This run uses the ASAP7 PDK with modified .lib files. The gates' delay, capacitance and power values were changed, so the results differ from those of the original ASAP7. The other PDK files (.lef, .gds, wire RC) are unchanged.

==> src/rtl/aes_intf_pkg.sv <==
// ============================================================================
// Module      : aes_intf_pkg
// Description : Shared widths, register map and helpers for the AES MM bridge.
// Revision    : 1.0 - initial release
// ============================================================================
`default_nettype none

package aes_intf_pkg;

   localparam int BLOCK_W = 128;
   localparam int WORD_W  = 32;
   localparam int WORDS   = BLOCK_W / WORD_W;

   localparam logic [3:0] ADDR_DATA_IN  = 4'h0;
   localparam logic [3:0] ADDR_CTRL     = 4'h1;
   localparam logic [3:0] ADDR_CLR      = 4'h2;
   localparam logic [3:0] ADDR_DATA_OUT = 4'h4;
   localparam logic [3:0] ADDR_STATUS   = 4'h5;
   localparam logic [3:0] ADDR_BLK_CNT  = 4'h6;

   localparam int CTRL_FLUSH_BIT  = 0;
   localparam int CTRL_IRQ_EN_BIT = 1;
   localparam int CLR_OVF_BIT     = 0;

   localparam int ST_IN_CNT_LSB  = 0;
   localparam int ST_OUT_CNT_LSB = 8;
   localparam int ST_IN_FULL     = 16;
   localparam int ST_OUT_EMPTY   = 17;
   localparam int ST_OVERFLOW    = 18;
   localparam int ST_IRQ_EN      = 19;

   // Word 0 is the most significant word of a block.
   function automatic logic [WORD_W-1:0] blk_word(input logic [BLOCK_W-1:0] blk,
                                                  input logic [1:0]         idx);
      return blk[(WORDS - 1 - int'(idx)) * WORD_W +: WORD_W];
   endfunction

endpackage

`default_nettype wire

==> src/rtl/aes_blk_fifo.sv <==
// ============================================================================
// Module      : aes_blk_fifo
// Description : Block FIFO with combinational head, flush and occupancy count.
// Revision    : 1.0 - initial release
// ============================================================================
`default_nettype none

module aes_blk_fifo #(
   parameter int DEPTH = 8,
   parameter int WIDTH = 128
) (
   input  logic                     clk,
   input  logic                     rst_n,
   input  logic                     push,
   input  logic                     pop,
   input  logic                     flush,
   input  logic [WIDTH-1:0]         din,
   output logic [WIDTH-1:0]         dout,
   output logic                     full,
   output logic                     empty,
   output logic [$clog2(DEPTH):0]   count
);

   localparam int AW = $clog2(DEPTH);
   localparam int CW = AW + 1;
   localparam logic [CW-1:0] C_FULL = CW'(DEPTH);

   logic [WIDTH-1:0] r_mem [DEPTH];
   logic [AW-1:0]    r_wptr;
   logic [AW-1:0]    r_rptr;
   logic [CW-1:0]    r_count;
   logic             w_push;
   logic             w_pop;

   assign empty = (r_count == '0);
   assign full  = (r_count == C_FULL);
   assign count = r_count;
   assign dout  = r_mem[r_rptr];

   // A full FIFO still takes a push when the head leaves in the same cycle.
   assign w_pop  = pop && !empty;
   assign w_push = push && (!full || w_pop);

   always_ff @(posedge clk or negedge rst_n) begin
      if (!rst_n) begin
         r_wptr  <= '0;
         r_rptr  <= '0;
         r_count <= '0;
      end else if (flush) begin
         r_wptr  <= '0;
         r_rptr  <= '0;
         r_count <= '0;
      end else begin
         if (w_push) r_wptr <= r_wptr + AW'(1);
         if (w_pop)  r_rptr <= r_rptr + AW'(1);
         case ({w_push, w_pop})
            2'b10:   r_count <= r_count + CW'(1);
            2'b01:   r_count <= r_count - CW'(1);
            default: r_count <= r_count;
         endcase
      end
   end

   always_ff @(posedge clk) begin
      if (w_push && !flush) r_mem[r_wptr] <= din;
   end

endmodule

`default_nettype wire

==> src/rtl/aes_mm_bridge.sv <==
// ============================================================================
// Module      : aes_mm_bridge
// Description : Avalon-MM word packer/unpacker with block FIFOs for an AES core.
// Revision    : 1.0 - initial release
// ============================================================================
`default_nettype none

module aes_mm_bridge
   import aes_intf_pkg::*;
#(
   parameter int IN_DEPTH  = 8,
   parameter int OUT_DEPTH = 8,
   parameter int CNT_W     = 16
) (
   input  logic               clock,
   input  logic               resetn,
   input  logic               chipselect,
   input  logic [3:0]         address,
   input  logic [WORD_W-1:0]  writedata,
   input  logic               write,
   input  logic               chipselect1,
   input  logic [3:0]         address1,
   input  logic               read,
   output logic [WORD_W-1:0]  readdata,
   output logic               waitrequest,
   output logic [BLOCK_W-1:0] blk_in_data,
   output logic               blk_in_valid,
   input  logic               blk_in_ready,
   input  logic [BLOCK_W-1:0] blk_out_data,
   input  logic               blk_out_valid,
   output logic               blk_out_ready,
   output logic               irq
);

   localparam int IN_CW  = $clog2(IN_DEPTH) + 1;
   localparam int OUT_CW = $clog2(OUT_DEPTH) + 1;

   logic [IN_CW-1:0]    w_in_count;
   logic [OUT_CW-1:0]   w_out_count;
   logic                w_in_full, w_in_empty, w_out_full, w_out_empty;
   logic [BLOCK_W-1:0]  w_out_head;
   logic                w_wr, w_wr_data, w_wr_ctrl, w_wr_clr, w_flush;
   logic                w_pack_push, w_in_pop;
   logic                w_rd, w_rd_data, w_rd_data_acc, w_out_pop, w_out_push;
   logic [WORD_W-1:0]   w_status;

   logic [3*WORD_W-1:0] r_pack;
   logic [1:0]          r_widx;
   logic [1:0]          r_ridx;
   logic                r_ovf;
   logic                r_irq_en;
   logic [CNT_W-1:0]    r_blk_cnt;
   logic                r_irq;

   assign w_wr          = chipselect && write;
   assign w_wr_data     = w_wr && (address == ADDR_DATA_IN);
   assign w_wr_ctrl     = w_wr && (address == ADDR_CTRL);
   assign w_wr_clr      = w_wr && (address == ADDR_CLR);
   assign w_flush       = w_wr_ctrl && writedata[CTRL_FLUSH_BIT];
   assign w_pack_push   = w_wr_data && (r_widx == 2'd3);
   assign w_in_pop      = !w_in_empty && blk_in_ready;

   assign w_rd          = chipselect1 && read;
   assign w_rd_data     = w_rd && (address1 == ADDR_DATA_OUT);
   assign w_rd_data_acc = w_rd_data && !w_out_empty;
   assign w_out_pop     = w_rd_data_acc && (r_ridx == 2'd3);
   assign w_out_push    = blk_out_valid && !w_out_full;

   assign blk_in_valid  = !w_in_empty;
   assign blk_out_ready = !w_out_full;
   assign waitrequest   = w_rd_data && w_out_empty;
   assign irq           = r_irq;

   aes_blk_fifo #(.DEPTH(IN_DEPTH), .WIDTH(BLOCK_W)) u_in_fifo (
      .clk   (clock),
      .rst_n (resetn),
      .push  (w_pack_push),
      .pop   (w_in_pop),
      .flush (w_flush),
      .din   ({r_pack, writedata}),
      .dout  (blk_in_data),
      .full  (w_in_full),
      .empty (w_in_empty),
      .count (w_in_count)
   );

   aes_blk_fifo #(.DEPTH(OUT_DEPTH), .WIDTH(BLOCK_W)) u_out_fifo (
      .clk   (clock),
      .rst_n (resetn),
      .push  (w_out_push),
      .pop   (w_out_pop),
      .flush (w_flush),
      .din   (blk_out_data),
      .dout  (w_out_head),
      .full  (w_out_full),
      .empty (w_out_empty),
      .count (w_out_count)
   );

   always_comb begin
      w_status                            = '0;
      w_status[ST_IN_CNT_LSB +: 8]        = 8'(w_in_count);
      w_status[ST_OUT_CNT_LSB +: 8]       = 8'(w_out_count);
      w_status[ST_IN_FULL]                = w_in_full;
      w_status[ST_OUT_EMPTY]              = w_out_empty;
      w_status[ST_OVERFLOW]               = r_ovf;
      w_status[ST_IRQ_EN]                 = r_irq_en;
   end

   // Zero-latency read mux; idle bus reads back as zero.
   always_comb begin
      readdata = '0;
      if (w_rd) begin
         case (address1)
            ADDR_DATA_OUT: if (!w_out_empty) readdata = blk_word(w_out_head, r_ridx);
            ADDR_STATUS:   readdata = w_status;
            ADDR_BLK_CNT:  readdata = WORD_W'(r_blk_cnt);
            default:       readdata = '0;
         endcase
      end
   end

   always_ff @(posedge clock or negedge resetn) begin
      if (!resetn) begin
         r_pack    <= '0;
         r_widx    <= '0;
         r_ridx    <= '0;
         r_ovf     <= 1'b0;
         r_irq_en  <= 1'b0;
         r_blk_cnt <= '0;
         r_irq     <= 1'b0;
      end else begin
         if (w_wr_data) begin
            r_pack <= {r_pack[2*WORD_W-1:0], writedata};
            r_widx <= r_widx + 2'd1;
         end
         if (w_rd_data_acc) r_ridx <= r_ridx + 2'd1;
         if (w_flush) begin
            r_widx <= '0;
            r_ridx <= '0;
         end
         // A 4th word arriving at a full FIFO with no departing head is lost.
         if (w_pack_push && w_in_full && !w_in_pop)
            r_ovf <= 1'b1;
         else if (w_wr_clr && writedata[CLR_OVF_BIT])
            r_ovf <= 1'b0;
         if (w_wr_ctrl)  r_irq_en  <= writedata[CTRL_IRQ_EN_BIT];
         if (w_out_push) r_blk_cnt <= r_blk_cnt + CNT_W'(1);
         r_irq <= r_irq_en && !w_out_empty;
      end
   end

endmodule

`default_nettype wire

==> config.mk <==
export PLATFORM = asap7
export DESIGN_NAME = aes_mm_bridge
export DESIGN_NICKNAME = d
export VERILOG_FILES = /design/src/rtl/aes_intf_pkg.sv /design/src/rtl/aes_blk_fifo.sv /design/src/rtl/aes_mm_bridge.sv
export SDC_FILE = /design/constraint.sdc
export NUM_CORES = 2
export LEC_CHECK = 0
export BC_NLDM_LIB_FILES = /design/modified/asap7sc7p5t_AO_RVT_FF_nldm_211120.lib /design/modified/asap7sc7p5t_INVBUF_RVT_FF_nldm_220122.lib /design/modified/asap7sc7p5t_OA_RVT_FF_nldm_211120.lib /design/modified/asap7sc7p5t_SIMPLE_RVT_FF_nldm_211120.lib /design/modified/asap7sc7p5t_SEQ_RVT_FF_nldm_220123.lib
export BUFFER_PORTS_ARGS = -buffer_cell BUFx3_ASAP7_75t_R
export CELL_PAD_IN_SITES_DETAIL_PLACEMENT = 0
export CELL_PAD_IN_SITES_GLOBAL_PLACEMENT = 1
export CORE_MARGIN = 1
export CORE_UTILIZATION = 45
export CORNER = BC
export CTS_CLUSTER_DIAMETER = 15
export DETAILED_ROUTE_END_ITERATION = 8
export PLACE_DENSITY_LB_ADDON = 0.1
export RECOVER_POWER = 100
export SETUP_SLACK_MARGIN = 50.0
export SLEW_MARGIN = 5
export SYNTH_ARGS = -nofsm -noshare
export SYNTH_HDL_FRONTEND = slang
export SYNTH_SLANG_ARGS = --single-unit
==> constraint.sdc <==
# times in ps, capacitances in fF
create_clock -name clock -period 240 [get_ports clock]
set_clock_uncertainty 20 [all_clocks]
set_input_delay 12 -clock clock [delete_from_list [all_inputs] [get_ports clock]]
set_output_delay 12 -clock clock [all_outputs]
set_load 5 [all_outputs]
==> asap7_excerpts/config.mk <==
# Excerpt of asap7/config.mk
# A value set with ?= is a default, which the design's own settings replace.
export DONT_USE_CELLS          = *x1p*_ASAP7* *xp*_ASAP7*
export DONT_USE_CELLS          += SDF* ICG*
export PLACE_DENSITY ?= 0.60
export MIN_ROUTING_LAYER       ?= M2
export MIN_CLK_ROUTING_LAYER   ?= M4
export MAX_ROUTING_LAYER       ?= M7
==> asap7_excerpts/tech.lef <==
# Excerpt of asap7/lef/asap7_tech_1x_201209.lef
LAYER M2
  TYPE ROUTING ;
  DIRECTION HORIZONTAL ;
  WIDTH 0.018 ;
  PITCH 0.045 0.036 ;
END M2
LAYER M3
  TYPE ROUTING ;
  DIRECTION VERTICAL ;
  PITCH 0.036 ;
  WIDTH 0.018 ;
END M3
LAYER M4
  TYPE ROUTING ;
  DIRECTION HORIZONTAL ;
  PITCH 0.048 ;
  WIDTH 0.024 ;
END M4
LAYER M5
  TYPE ROUTING ;
  DIRECTION VERTICAL ;
  PITCH 0.048 ;
  WIDTH 0.024 ;
END M5
LAYER M6
  TYPE ROUTING ;
  DIRECTION HORIZONTAL ;
  PITCH 0.064 ;
  WIDTH 0.032 ;
END M6
LAYER M7
  TYPE ROUTING ;
  DIRECTION VERTICAL ;
  PITCH 0.064 ;
  WIDTH 0.032 ;
  TYPE ROUTING ;
  DIRECTION VERTICAL ;
END M7
# Excerpt of asap7/lef/asap7sc7p5t_28_R_1x_220121a.lef
SITE asap7sc7p5t
  CLASS CORE ;
  SIZE 0.054 BY 0.270 ;
END asap7sc7p5t
==> asap7_excerpts/setRC.tcl <==
# Excerpt of asap7/setRC.tcl
# Resistance in kohm and capacitance in fF, per um of wire. Final timing uses extracted values instead.
set_layer_rc -layer M2 -resistance 4.62311E-02 -capacitance 1.84542E-01
set_layer_rc -layer M3 -resistance 3.63251E-02 -capacitance 1.53955E-01
set_layer_rc -layer M4 -resistance 2.03083E-02 -capacitance 1.89434E-01
set_layer_rc -layer M5 -resistance 1.93005E-02 -capacitance 1.71593E-01
set_layer_rc -layer M6 -resistance 1.18619E-02 -capacitance 1.76146E-01
set_layer_rc -layer M7 -resistance 1.25311E-02 -capacitance 1.47030E-01
set_wire_rc -signal -resistance 3.23151E-02 -capacitance 1.73323E-01
set_wire_rc -clock -resistance 5.13971E-02 -capacitance 1.44549E-01
==> asap7_excerpts/modified/cells.lib <==
/* modified .lib: these are not the original PDK's values */
/* Excerpt of the modified library that the flow read. It holds, for a selection of cell families,
   the type with the most instances after synthesis. It also covers part of the worst setup path
   after synthesis. Delay tables are given for some arcs of that path, cut to the rows and columns
   near its slews and loads. The other tables are samples, cut to their first index points. Units
   and nominal conditions, the same in each file, are given once. Other cells, attributes and tables
   are omitted. */
/* /design/modified/asap7sc7p5t_AO_RVT_FF_nldm_211120.lib (modified) */
library (asap7sc7p5t_AO_RVT_FF_nldm_211120) {
  delay_model : table_lookup;
  capacitive_load_unit (1,ff);
  leakage_power_unit : "1pW";
  time_unit : "1ps";
  voltage_unit : "1V";
  nom_voltage : 0.77;
  lu_table_template (delay_template_7x7_x1) {
    variable_1 : input_net_transition;
    variable_2 : total_output_net_capacitance;
  }
  power_lut_template (power_template_7x7_x1) {
    variable_1 : input_transition_time;
    variable_2 : total_output_net_capacitance;
  }
  cell (AO21x1_ASAP7_75t_R) {
    area : 0.08748;
    leakage_power () {
      value : 63.1516;
    }
    pin (Y) {
      direction : output;
      function : "(A1 * A2) + (B)";
      timing () {
        related_pin : "A2";
        timing_sense : positive_unate;
        timing_type : combinational;
        cell_rise (delay_template_7x7_x1) {
          index_1 ("10, 20, 40");
          index_2 ("0.72, 1.44");
          values ( \
            "10.4675, 12.1906", \
            "12.1169, 13.8822", \
            "14.1685, 15.9237" \
          );
        }
      }
      internal_power () {
        related_pin : "B";
        when : "(!A1 * !A2)";
        rise_power (power_template_7x7_x1) {
          index_1 ("5, 10");
          index_2 ("0.72, 1.44");
          values ( \
            "0.132037, 0.138248", \
            "0.125697, 0.130808" \
          );
        }
      }
    }
    pin (A1) {
      direction : input;
      capacitance : 0.496006;
    }
    pin (A2) {
      direction : input;
      capacitance : 0.507338;
    }
    pin (B) {
      direction : input;
      capacitance : 0.50757;
    }
  }
}
/* /design/modified/asap7sc7p5t_INVBUF_RVT_FF_nldm_220122.lib (modified) */
library (asap7sc7p5t_INVBUF_RVT_FF_nldm_211120) {
  lu_table_template (delay_template_7x7_x1) {
    variable_1 : input_net_transition;
    variable_2 : total_output_net_capacitance;
  }
  cell (BUFx2_ASAP7_75t_R) {
    area : 0.0729;
    leakage_power () {
      value : 40.0102;
    }
    pin (Y) {
      direction : output;
      function : "A";
    }
    pin (A) {
      direction : input;
      capacitance : 0.496256;
    }
  }
  cell (BUFx3_ASAP7_75t_R) {
    area : 0.08748;
    pin (Y) {
      direction : output;
      function : "A";
      timing () {
        related_pin : "A";
        timing_sense : positive_unate;
        timing_type : combinational;
        cell_rise (delay_template_7x7_x1) {
          index_1 ("10, 20");
          index_2 ("5.76, 11.52, 23.04");
          values ( \
            "20.844, 27.1064, 39.2415", \
            "24.0654, 30.277, 42.4162" \
          );
        }
      }
    }
    pin (A) {
      direction : input;
      capacitance : 0.596421;
    }
  }
  cell (INVx1_ASAP7_75t_R) {
    area : 0.04374;
    leakage_power () {
      value : 15.9819;
    }
    pin (Y) {
      direction : output;
      function : "!A";
      timing () {
        related_pin : "A";
        timing_sense : negative_unate;
        timing_type : combinational;
        cell_rise (delay_template_7x7_x1) {
          index_1 ("5, 10, 20");
          index_2 ("0.72, 1.44, 2.88");
          values ( \
            "6.28063, 8.66876, 13.3451", \
            "8.06795, 10.7023, 15.3576", \
            "10.5973, 14.0966, 19.6106" \
          );
        }
      }
    }
    pin (A) {
      direction : input;
      capacitance : 0.793111;
    }
  }
}
/* /design/modified/asap7sc7p5t_OA_RVT_FF_nldm_211120.lib (modified) */
library (asap7sc7p5t_OA_RVT_FF_nldm_211120) {
  lu_table_template (delay_template_7x7_x1) {
    variable_1 : input_net_transition;
    variable_2 : total_output_net_capacitance;
  }
  cell (OA211x2_ASAP7_75t_R) {
    area : 0.11664;
    leakage_power () {
      value : 63.7246;
    }
    pin (Y) {
      direction : output;
      function : "(A1 * B * C) + (A2 * B * C)";
    }
    pin (A1) {
      direction : input;
      capacitance : 0.633164;
    }
    pin (A2) {
      direction : input;
      capacitance : 0.66739;
    }
    pin (B) {
      direction : input;
      capacitance : 0.51131;
    }
    pin (C) {
      direction : input;
      capacitance : 0.523295;
    }
  }
  cell (OA21x2_ASAP7_75t_R) {
    area : 0.10206;
    pin (Y) {
      direction : output;
      function : "(A1 * B) + (A2 * B)";
      timing () {
        related_pin : "A2";
        timing_sense : positive_unate;
        timing_type : combinational;
        cell_rise (delay_template_7x7_x1) {
          index_1 ("20, 40, 80");
          index_2 ("5.76, 11.52, 23.04");
          values ( \
            "28.0547, 36.5568, 52.9801", \
            "32.1895, 40.8308, 57.2446", \
            "37.5356, 46.1394, 62.7007" \
          );
        }
      }
    }
    pin (A1) {
      direction : input;
      capacitance : 0.723478;
    }
    pin (A2) {
      direction : input;
      capacitance : 0.758733;
    }
    pin (B) {
      direction : input;
      capacitance : 0.744496;
    }
  }
}
/* /design/modified/asap7sc7p5t_SIMPLE_RVT_FF_nldm_211120.lib (modified) */
library (asap7sc7p5t_SIMPLE_RVT_FF_nldm_250407) {
  lu_table_template (delay_template_7x7) {
    variable_1 : input_net_transition;
    variable_2 : total_output_net_capacitance;
  }
  power_lut_template (power_template_7x7) {
    variable_1 : input_transition_time;
    variable_2 : total_output_net_capacitance;
  }
  cell (AND2x2_ASAP7_75t_R) {
    area : 0.08748;
    cell_leakage_power : 58.4893;
    leakage_power () {
      value : 58.4893;
    }
    pin (Y) {
      direction : output;
      function : "(A * B)";
    }
    pin (A) {
      direction : input;
      capacitance : 0.469387;
    }
    pin (B) {
      direction : input;
      capacitance : 0.478919;
    }
  }
  cell (AND3x1_ASAP7_75t_R) {
    area : 0.08748;
    pin (Y) {
      direction : output;
      function : "(A * B * C)";
      timing () {
        related_pin : "B";
        timing_sense : positive_unate;
        timing_type : combinational;
        cell_rise (delay_template_7x7) {
          index_1 ("10, 20, 40");
          index_2 ("0.72, 1.44, 2.88");
          values ( \
            "16.3011, 18.6904, 22.7874", \
            "18.013, 20.4154, 24.5208", \
            "20.4971, 22.9645, 27.1636" \
          );
        }
      }
    }
    pin (A) {
      direction : input;
      capacitance : 0.542257;
    }
    pin (B) {
      direction : input;
      capacitance : 0.508331;
    }
    pin (C) {
      direction : input;
      capacitance : 0.535696;
    }
  }
  cell (FAx1_ASAP7_75t_R) {
    area : 0.20412;
    cell_leakage_power : 71.2607;
    leakage_power () {
      value : 71.2607;
    }
    pin (CON) {
      direction : output;
      function : "(!A * !B) + (!A * !CI) + (!B * !CI)";
      timing () {
        related_pin : "A";
        timing_sense : negative_unate;
        timing_type : combinational;
        cell_rise (delay_template_7x7) {
          index_1 ("5, 10");
          index_2 ("0.72, 1.44");
          values ( \
            "12.501, 15.8651", \
            "13.7064, 17.0818" \
          );
        }
      }
    }
    pin (SN) {
      direction : output;
      function : "(A * B * !CI) + (A * !B * CI) + (!A * B * CI) + (!A * !B * !CI)";
    }
    pin (A) {
      direction : input;
      capacitance : 1.96155;
    }
    pin (B) {
      direction : input;
      capacitance : 2.1523;
    }
    pin (CI) {
      direction : input;
      capacitance : 1.58524;
    }
  }
  cell (NAND2x1_ASAP7_75t_R) {
    area : 0.08748;
    cell_leakage_power : 61.3392;
    leakage_power () {
      value : 61.3392;
    }
    pin (Y) {
      direction : output;
      function : "(!A) + (!B)";
    }
    pin (A) {
      direction : input;
      capacitance : 1.03582;
    }
    pin (B) {
      direction : input;
      capacitance : 1.03733;
    }
  }
  cell (NAND3x1_ASAP7_75t_R) {
    area : 0.16038;
    pin (Y) {
      direction : output;
      function : "(!A) + (!B) + (!C)";
      timing () {
        related_pin : "B";
        timing_sense : negative_unate;
        timing_type : combinational;
        cell_rise (delay_template_7x7) {
          index_1 ("40, 80");
          index_2 ("2.88, 5.76");
          values ( \
            "21.1986, 27.9543", \
            "28.6595, 37.3853" \
          );
        }
      }
    }
    pin (A) {
      direction : input;
      capacitance : 1.36385;
    }
    pin (B) {
      direction : input;
      capacitance : 1.32668;
    }
    pin (C) {
      direction : input;
      capacitance : 1.28007;
    }
  }
  cell (NOR2x1_ASAP7_75t_R) {
    area : 0.08748;
    cell_leakage_power : 32.5698;
    leakage_power () {
      value : 32.5698;
    }
    pin (Y) {
      direction : output;
      function : "(!A * !B)";
      timing () {
        related_pin : "A";
        timing_sense : negative_unate;
        timing_type : combinational;
        cell_rise (delay_template_7x7) {
          index_1 ("5, 10, 20");
          index_2 ("0.72, 1.44");
          values ( \
            "8.10003, 10.3552", \
            "9.55497, 11.8821", \
            "11.4294, 14.204" \
          );
        }
      }
      internal_power () {
        related_pin : "B";
        rise_power (power_template_7x7) {
          index_1 ("5, 10");
          index_2 ("0.72, 1.44");
          values ( \
            "0.716816, 0.733381", \
            "0.698398, 0.712136" \
          );
        }
      }
    }
    pin (A) {
      direction : input;
      capacitance : 1.1657;
    }
    pin (B) {
      direction : input;
      capacitance : 1.18148;
    }
  }
  cell (OR3x1_ASAP7_75t_R) {
    area : 0.08748;
    cell_leakage_power : 53.877;
    leakage_power () {
      value : 53.877;
    }
    pin (Y) {
      direction : output;
      function : "(A) + (B) + (C)";
      timing () {
        related_pin : "A";
        timing_sense : positive_unate;
        timing_type : combinational;
        cell_rise (delay_template_7x7) {
          index_1 ("5, 10");
          index_2 ("0.72, 1.44, 2.88");
          values ( \
            "7.48915, 9.04958, 11.9743", \
            "8.54415, 10.1066, 13.037" \
          );
        }
      }
    }
    pin (A) {
      direction : input;
      capacitance : 0.725601;
    }
    pin (B) {
      direction : input;
      capacitance : 0.680638;
    }
    pin (C) {
      direction : input;
      capacitance : 0.717357;
    }
  }
  cell (TIEHIx1_ASAP7_75t_R) {
    area : 0.04374;
    cell_leakage_power : 0.726471;
    leakage_power () {
      value : 0.726471;
    }
    pin (H) {
      direction : output;
      function : "1";
    }
  }
  cell (XNOR2x2_ASAP7_75t_R) {
    area : 0.16038;
    cell_leakage_power : 142.016;
    leakage_power () {
      value : 142.016;
    }
    pin (Y) {
      direction : output;
      function : "(A * B) + (!A * !B)";
      timing () {
        related_pin : "A";
        timing_sense : non_unate;
        timing_type : combinational;
        cell_rise (delay_template_7x7) {
          index_1 ("5, 10");
          index_2 ("1.44, 2.88");
          values ( \
            "27.5779, 30.5936", \
            "29.1146, 32.1375" \
          );
        }
      }
    }
    pin (A) {
      direction : input;
      capacitance : 0.930726;
    }
    pin (B) {
      direction : input;
      capacitance : 0.872332;
    }
  }
}
/* /design/modified/asap7sc7p5t_SEQ_RVT_FF_nldm_220123.lib (modified) */
library (asap7sc7p5t_SEQ_RVT_FF_nldm_220123) {
  lu_table_template (delay_template_7x7) {
    variable_1 : input_net_transition;
    variable_2 : total_output_net_capacitance;
  }
  power_lut_template (passive_power_template_7x1) {
    variable_1 : input_transition_time;
  }
  cell (DFFASRHQNx1_ASAP7_75t_R) {
    area : 0.37908;
    pin (QN) {
      direction : output;
      function : "IQN";
      timing () {
        related_pin : "CLK";
        timing_sense : non_unate;
        timing_type : rising_edge;
        cell_fall (delay_template_7x7) {
          index_1 ("5, 10");
          index_2 ("5.76, 11.52, 23.04");
          values ( \
            "64.8484, 82.7146, 114.607", \
            "66.6136, 84.4791, 116.344" \
          );
        }
      }
    }
    pin (CLK) {
      direction : input;
      capacitance : 0.427679;
    }
    pin (D) {
      direction : input;
      capacitance : 0.529915;
    }
    pin (RESETN) {
      direction : input;
      capacitance : 0.682473;
    }
    pin (SETN) {
      direction : input;
      capacitance : 0.989791;
    }
    ff (IQN,IQNN) {
      clear : "!SETN";
      clocked_on : "CLK";
      next_state : "!D";
      preset : "!RESETN";
    }
  }
  cell (DFFHQNx1_ASAP7_75t_R) {
    area : 0.2916;
    leakage_power () {
      value : 108.503;
    }
    pin (QN) {
      direction : output;
      function : "IQN";
    }
    pin (CLK) {
      direction : input;
      capacitance : 0.443708;
      internal_power () {
        when : "(!D * !QN)";
        fall_power (passive_power_template_7x1) {
          index_1 ("5, 10");
          values ( \
            "0.934321, 0.926779" \
          );
        }
      }
    }
    pin (D) {
      direction : input;
      capacitance : 0.528147;
    }
    ff (IQN,IQNN) {
      clocked_on : "CLK";
      next_state : "!D";
    }
  }
}
The following results are with the modified .lib, not the original.
# --- Yosys cells after proc, flatten, opt, wreduce, memory -nomap -nowiden ---
# Memories as Yosys holds them, arrays and structs flattened.
# Cells that the tools add are included.
classes:
  add_sub_neg: 12
  eq_ne: 13
  n_shift: 1
  n_mux: 25
  reduce_logical: 43
op_table:
  columns: ["cell", "count"]
  rows:
  - ["variable part select 128 x 8 -> 32 bit", 1]
  - ["case mux 32 bit (3 select lines)", 1]
  - ["two-way mux 32 bit", 2]
  - ["two-way mux 3 bit", 8]
  - ["logical AND 1 bit", 23]
  - ["adder 16 x 1 -> 16 bit, second input constant", 1]
  - ["case mux 4 bit (2 select lines)", 2]
  - ["nonzero test 2 bit", 7]
  - ["adder 3 x 1 -> 3 bit, second input constant", 4]
  - ["equality test 4 x 3 -> 1 bit, second input constant", 3]
  - ["zero test 4 bit", 3]
  - ["adder 4 x 1 -> 4 bit, second input constant", 2]
  - ["equality test 2 bit, second input constant", 4]
  - ["equality test 4 bit, second input constant", 2]
  - ["two-way mux 2 bit", 4]
  - ["two-way mux 4 bit", 2]
  - ["subtractor 4 x 1 -> 4 bit, second input constant", 2]
  - ["zero test 1 bit", 6]
  - ["two-way mux 1 bit", 6]
  - ["nonzero test 3 bit", 2]
  - ["adder 2 x 1 -> 2 bit, second input constant", 2]
  - ["equality test 2 x 1 -> 1 bit, second input constant", 2]
  - ["equality test 4 x 1 -> 1 bit, second input constant", 1]
  - ["equality test 4 x 2 -> 1 bit, second input constant", 1]
  - ["other kinds (2)", 3]
word_totals:
  regBits: 139
  ramBits: 2048
  input_bits: 176
  output_inout_bits: 164
  word_cells: 109
  mem_count: 2
memory_table:
  columns: ["memory", "words", "width", "read_ports", "rd_ports_with_merged_regs", "write_ports", "line", "rtl"]
  rows:
  - ["u_in_fifo.r_mem", 8, 128, 1, 0, 1, "aes_blk_fifo.sv:28", "logic [WIDTH-1:0] r_mem [DEPTH];"]
  - ["u_out_fifo.r_mem", 8, 128, 1, 0, 1, "aes_blk_fifo.sv:28", null]

# --- Depth between registers and ports, before layout ---
logic_depth:
  word_depth: 10
  mapped_depth: 10
  ltp_nobuf: 9

# --- Cells and area by module ---
# A second synthesis with hierarchy kept.
hier_totals:
  cells_unflattened: 12302
  hier_area_um2: 1547.200
modules_own_cells:
  columns: ["module", "instances", "cells_each", "area_per_inst_um2"]
  rows:
  - ["aes_blk_fifo at u_in_fifo", 1, 5879, 731.479]
  - ["aes_blk_fifo at u_out_fifo", 1, 5621, 712.598]
  - ["aes_mm_bridge", 1, 802, 103.124]

# --- Worst setup path after synthesis ---
# Ideal clock, no wire load.
synth_timing:
  path_kind: "register to register"
  from: "register u_out_fifo.r_count[1], in the netlist u_out_fifo.count[1]"
  to: "memory u_out_fifo.r_mem[4][100]"
  setup_ps: 17.2
  arrival_time_ps: 243.4
  setup_slack_ps: -40.6
  stages_incl_launch_ff: 9
  path_cell_list: "DFFASRHQNx1 -> NAND3x1 -> OA21x2 -> AND3x1 -> AND3x1 -> BUFx2 -> BUFx3 -> BUFx2 -> AO21x1"
synth_between:
  elab_chain_len: 10
  word_cells_on_any_way: 13
synth_lines:
  columns: ["element", "line", "rtl"]
  rows:
  - ["start: declaration", "aes_blk_fifo.sv:31", "logic [CW-1:0] r_count;"]
  - ["start signal: assignment", "aes_blk_fifo.sv:57", "2'b10: r_count <= r_count + CW'(1);"]
  - ["start signal: assignment", "aes_blk_fifo.sv:58", "2'b01: r_count <= r_count - CW'(1);"]
  - ["start signal: assignment", "aes_blk_fifo.sv:59", "default: r_count <= r_count;"]
  - ["zero test 4 bit", "aes_blk_fifo.sv:35", "assign empty = (r_count == '0);"]
  - ["zero test 1 bit", "aes_blk_fifo.sv:41, aes_mm_bridge.sv:65", null]
  - ["logical AND 1 bit", "aes_mm_bridge.sv:65", "assign w_rd_data_acc = w_rd_data && !w_out_empty;"]
  - ["logical AND 1 bit", "aes_mm_bridge.sv:66", "assign w_out_pop = w_rd_data_acc && (r_ridx == 2'd3);"]
  - ["logical AND 1 bit", "aes_blk_fifo.sv:41", "assign w_pop = pop && !empty;"]
  - ["logical OR 1 bit", "aes_blk_fifo.sv:42", "assign w_push = push && (!full || w_pop);"]
  - ["logical AND 1 bit *", "aes_blk_fifo.sv:42", null]
  - ["logical AND 1 bit *", "aes_blk_fifo.sv:65", "if (w_push && !flush) r_mem[r_wptr] <= din;"]
  - ["two-way mux 1 bit *", "aes_blk_fifo.sv:65", null]
  - ["two-way mux 1 bit (implied by the code) *", "aes_blk_fifo.sv:65", null]
  - ["end: declaration", "aes_blk_fifo.sv:28", null]
# Every way passes the cells marked *; elsewhere a longest branch is shown, timed or not.

# --- Worst setup path after layout ---
layout_timing:
  from: "register u_out_fifo.r_rptr[1]"
  to: "output readdata[24]"
layout_between:
  elab_chain_len: 5
layout_lines:
  columns: ["element", "line", "rtl"]
  rows:
  - ["start: declaration", "aes_blk_fifo.sv:30", "logic [AW-1:0] r_rptr;"]
  - ["start signal: assignment", "aes_blk_fifo.sv:55", "if (w_pop) r_rptr <= r_rptr + AW'(1);"]
  - ["memory (8 x 128 bit)", null, null]
  - ["variable part select 128 x 8 -> 32 bit", "aes_intf_pkg.sv:35", "return blk[(WORDS - 1 - int'(idx)) * WORD_W +: WORD_W];"]
  - ["two-way mux 32 bit", "aes_mm_bridge.sv:115", "ADDR_DATA_OUT: if (!w_out_empty) readdata = blk_word(w_out_head, r_ridx);"]
  - ["case mux 32 bit (3 select lines)", "aes_mm_bridge.sv:114", "case (address1)"]
  - ["two-way mux 32 bit", "aes_mm_bridge.sv:113", "if (w_rd) begin"]
  - ["end: declaration", "aes_mm_bridge.sv:24", "output logic [WORD_W-1:0] readdata,"]
# No other way between the ends.

# --- Cells and area after synthesis, for the excerpt's cell types ---
synth_cells_by_type:
  columns: ["cell", "count", "area_um2"]
  rows:
  - ["DFFHQNx1", 2048, 597.197]
  - ["AO21x1", 1466, 128.246]
  - ["NOR2x1", 1068, 93.429]
  - ["AND2x2", 1056, 92.379]
  - ["NAND2x1", 968, 84.681]
  - ["BUFx2", 799, 58.247]
  - ["INVx1", 674, 29.481]
  - ["OA211x2", 621, 72.433]
  - ["OA21x2", 512, 52.255]
  - ["OR3x1", 275, 24.057]
  - ["DFFASRHQNx1", 139, 52.692]
  - ["BUFx3", 121, 10.585]
  - ["AND3x1", 63, 5.511]
  - ["XNOR2x2", 22, 3.528]
  - ["FAx1", 3, 0.612]
  - ["NAND3x1", 1, 0.160]
  - ["TIEHIx1", 1, 0.044]
  - ["other types (19)", 1372, 162.698]
  - ["all cells", 11209, 1468.235]

# --- Worst setup path after synthesis, arc by arc ---
# Ideal clock, no wire load.
synth_path_start:
  path_kind: "register to register"
  launch_clk_at_ps: 0.0
synth_path_arcs:
  columns: ["cell", "arc", "edge_in_out", "input_transition_ps", "fanout", "load_fF", "cell_delay_ps"]
  rows:
  - ["DFFASRHQNx1", "CLK to QN", "rise to fall", 0.0, 6, 6.57, 65.6]
  - ["NAND3x1", "B to Y", "fall to rise", 50.8, 4, 3.32, 24.3]
  - ["OA21x2", "A2 to Y", "rise to rise", 28.1, 9, 6.26, 30.5]
  - ["AND3x1", "B to Y", "rise to rise", 24.4, 4, 2.09, 22.8]
  - ["AND3x1", "C to Y", "rise to rise", 15.8, 1, 0.50, 16.3]
  - ["BUFx2", "A to Y", "rise to rise", 7.8, 4, 2.84, 18.8]
  - ["BUFx3", "A to Y", "rise to rise", 13.6, 10, 9.07, 25.6]
  - ["BUFx2", "A to Y", "rise to rise", 25.0, 10, 5.07, 27.7]
  - ["AO21x1", "A2 to Y", "rise to rise", 21.6, 1, 0.53, 11.8]
synth_path_end:
  arrival_time_ps: 243.4
  required_time_ps: 202.8
  setup_slack_ps: -40.6

The following results are with the modified .lib, not the original.
==> results.toml <==
[run_status]
run_status = "finished, violations left"
failed_checks = "negative setup slack"

[sta]
report.final.hold_viol_count = 0
worst_pin_slew_ps = 180
report.final.setup_viol = 2215
finalWorstPathRequiredPeriod_ps = 434
rsz0062_at_grt = "yes"
timing.final.crit_share_pct = 181
fmaxAchievable_mhz = 2300
slew_headroom_pct = 43.7
timing.final.ws_setup_ps = -194
hold_slack_ps = 20.2
slew_viol_final = 0

[worst_hold_path]
timing.hold.worst.start = "blk_out_data[14]"
hp-class = "in2reg"
number_of_cells_on_the_worst_hold_path = 10

[worst_setup_path]
worstSetupPathType = "reg2out"
cp_slowest_cell = "OA211x2_ASAP7_75t_R"
element_type_at_the_critical_path_start = "register"
crit_fanout = 48
max_stage_delay_ps = 59
path_cells = "BUFx3 > BUFx10 > OA211x2 > OR3x1 > AO33x2 > OA21x2 > BUFx6f"
cp.arrival_ps = 402
critPathCaptureType = "output port"
worst_r2r_startpoint = "u_out_fifo.count[0]"
critical_path_required_ps = 208
origin_of_the_worst_setup_path = "u_out_fifo.r_rptr[1]"
reg2reg_depth = 9

[cells_and_area]
fillerInstances = 16600
syn_to_final_growth_pct = 23.3
n_antenna_cell = 0
post_layout_util_pct = 55.7
post_layout_nonfiller_instances = 14200
post_route_cells_drive_above_1_share_pct = 42.7
layout_cell_area_excl_fill_um2 = 1810
finish.net_count = 13700

[synthesis]
synth_area_per_cell_um2 = 0.131
synth_top_cells_by_area = "DFFHQNx1_ASAP7_75t_R, AO21x1_ASAP7_75t_R, NOR2x1_ASAP7_75t_R, AND2x2_ASAP7_75t_R, AOI21x1_ASAP7_75t_R"
syn-cell-area_um2 = 1470
synthTopCellsByCount = "DFFHQNx1_ASAP7_75t_R, AO21x1_ASAP7_75t_R, NOR2x1_ASAP7_75t_R"
syn_inst = 11200
synth.most_common_cell = "DFFHQNx1_ASAP7_75t_R"
ys_ff_latch = 2187
synth_flop_cell = "DFFHQNx1_ASAP7_75t_R"
synthArstFlopShare_pct = 6.36
top_cell_type_by_total_area_after_synthesis = "DFFHQNx1_ASAP7_75t_R"
synth_top_area_share_pct = 40.7
synth_cell_type_count = 36
yosys_warnings = 1
yosysSeqAreaShare_pct = 44.3

[cts]
cts-buffers-inserted = 135
cts_tree = "done"
maximum_buffer_depth_of_the_clock_tree = 4
clk_transition_reported_paths_ps = 18
tritoncts_num_sinks = 2187
worst_skew_pair.late_latency_ps = 112
clock_tree.htree_level_count = 4
cts_root_buf = "BUFx16f_ASAP7_75t_R"

[detailed_routing]
dr_wl_m4_um = 2820
route.detailed.vias_per_inst = 7.71
ant_nets_after_route = 0
detail_route.wirelength_um = 42200
drt_drc_violations_left = 0
drt_pass1_iterations = 5
initial_drc_count = 1957
detail_route.wirelength.m2_um = 15600
drt-wirelength-per-cell_um = 2.97
route.vias.total = 110000
m3_wirelength_um = 22800

[run]
maxCapViolCount = 0

[power]
net-switching-power_mw = 21.8
vdd_drop_max_mv = 18.4
total_power_mw = 93.6
comb_power_share_pct = 45.4
power.density_cell_area_nw_per_um2 = 51700
power_report.internal_total_mw = 71.8
switching_share_pct = 23.3
clockPowerShare_pct = 22.6
sequentialPowerShare_pct = 32.0
power.static_leakage_nw = 808

[floorplan]
core-area_um2 = 3250
num_io_pins = 340
die_wd_um = 59.1
fp.dieH_um = 59.1
die_footprint_um2 = 3500
initial_utilization_pct = 45.2
fp-row-count = 211

[global_routing]
largest_net_degree_at_the_start_of_global_routing = 49
global_route.usage.total_pct = 13.8
grt_first_pass_wirelength_um = 60000
grt_pass1_vias = 97800
grt.overflow.total = 0

[placement]
detailed_place.area_um2 = 1550
dp.final_hpwl_um = 27500
placedCellCount = 12200
place.gp.congestion = 0.588
buffer_ports.inserted = 339
-- power by group through the flow --
stage | sequential, mW | combinational [mW] | clock, mW
final | 30.0 | 42.5 | 21.2
after global routing | 30.2 | 43.6 | 21.6
after CTS | 30.0 | 39.6 | 21.2
after detailed placement | 30.6 | 32.2 | 0
after global placement | 30.6 | 32.0 | 0
after floorplan | 30.0 | 26.4 | 0
-- worst max-delay path, delay by kind of cell, from the launching register on --
| family | cells | cell delay (ps) |
|---|---|---|
| compound gates | 3 | 106 |
| buf+inv | 3 | 80 |
| flops | 1 | 52 |
| simple gates | 1 | 16 |
-- flip-flops by register name, summed over array words and instances, names as in the netlist --
name               cells
u_in_fifo.r_mem     1024
u_out_fifo.r_mem    1024
r_pack                96
r_blk_cnt             16
u_in_fifo.count        4
u_out_fifo.count       4
u_in_fifo.r_rptr       3
u_in_fifo.r_wptr       3
u_out_fifo.r_rptr      3
u_out_fifo.r_wptr      3
r_ridx                 2
r_widx                 2
irq                    1
r_irq_en               1
r_ovf                  1
-- metrics by stage --
step	TNS (ps)	setup WS, ps
after detailed placement	-42121	-63.8
after global routing	-87515	-203
after global placement	-41379	-64.3
after floorplan	-50537	-35.6
after CTS	-67150	-197
final	-78588	-194
-- area by class of cell --
class | count | area, um2 | share of cell area (%)
Tap cell | 635 | 18.5 | 1.02
Timing Repair inverter | 2 | 0.335 | 0.0185
Clock buffer | 205 | 69.3 | 3.83
Sequential cell | 2187 | 650 | 35.9
Tie cell | 139 | 6.08 | 0.336
Multi-Input combinational cell | 7320 | 714 | 39.4
Inverter | 676 | 30.0 | 1.66
Clock inverter | 30 | 2.11 | 0.117
Timing Repair Buffer | 3015 | 320 | 17.7
-- placed cells by master (no fill, tap or decap), drive strengths merged --
| cell | count |
|---|---|
| AO21 | 1466 |
| AOI22 | 116 |
| NAND3 | 1 |
| TIEHI | 139 |
| AND3 | 64 |
| AO221 | 1 |
| OR3 | 277 |
| FA | 3 |
| AND5 | 2 |
| AO32 | 24 |
| OR4 | 9 |
| AO33 | 32 |
| OAI21 | 145 |
| XNOR2 | 22 |
| DFFHQN | 2048 |
| AOI221 | 2 |
| AO22 | 4 |
| OR5 | 7 |
| NAND2 | 968 |
| NOR2 | 1068 |
| OA211 | 621 |
| INV | 708 |
| OA21 | 512 |
| AO222 | 8 |
| AOI21 | 764 |
| BUF | 3220 |
| AND2 | 1056 |
| AND4 | 5 |
| DFFASRHQN | 139 |
| OR2 | 143 |
-- metal layers --
metal,share of wire (%),up-vias,track usage [%]
M4,6.7,629,1.66
M1,-,41400,-
M7,0,-,0
M2,37,62300,30.6
M5,2.2,2,2.02
M6,0,0,0
M3,54,5162,32.1
-- cells by family (layout without fill, tap and decap cells) --
family | after synthesis | after routing | share of synthesized area (%)
compound gates | 3695 | 3695 | 26.3
simple gates | 3598 | 3600 | 21.5
fa+ha+maj | 3 | 3 | 0.0417
other cells | 1 | 139 | 0.00298
flops | 2187 | 2187 | 44.3
xor+xnor | 22 | 22 | 0.240
buf+inv | 1703 | 3928 | 7.70
-- path summary, 6_finish.rpt --
kind / slack (ps) / endpoint
max in group asynchronous: 101 / r_pack[9]
setup / recovery: -194 / readdata[24]
hold reg to reg: 25 / u_in_fifo.r_mem[6][77]
setup reg to reg: -48 / u_out_fifo.r_mem[1][92]
min in group asynchronous: 45 / u_in_fifo.r_wptr[1]
hold / removal: 20 / u_out_fifo.r_mem[0][14]
-- timing repair --
item,in CTS,in global routing
pin swaps,75,146
endpoints found under the setup margin,2246,2249
resized for setup,807,331
cloned,111,50
hold buffers,1449,0
setup buffers,86,79
endpoints found under the hold margin,2325,0
No activity file was read; power rests on OpenSTA's default activity.
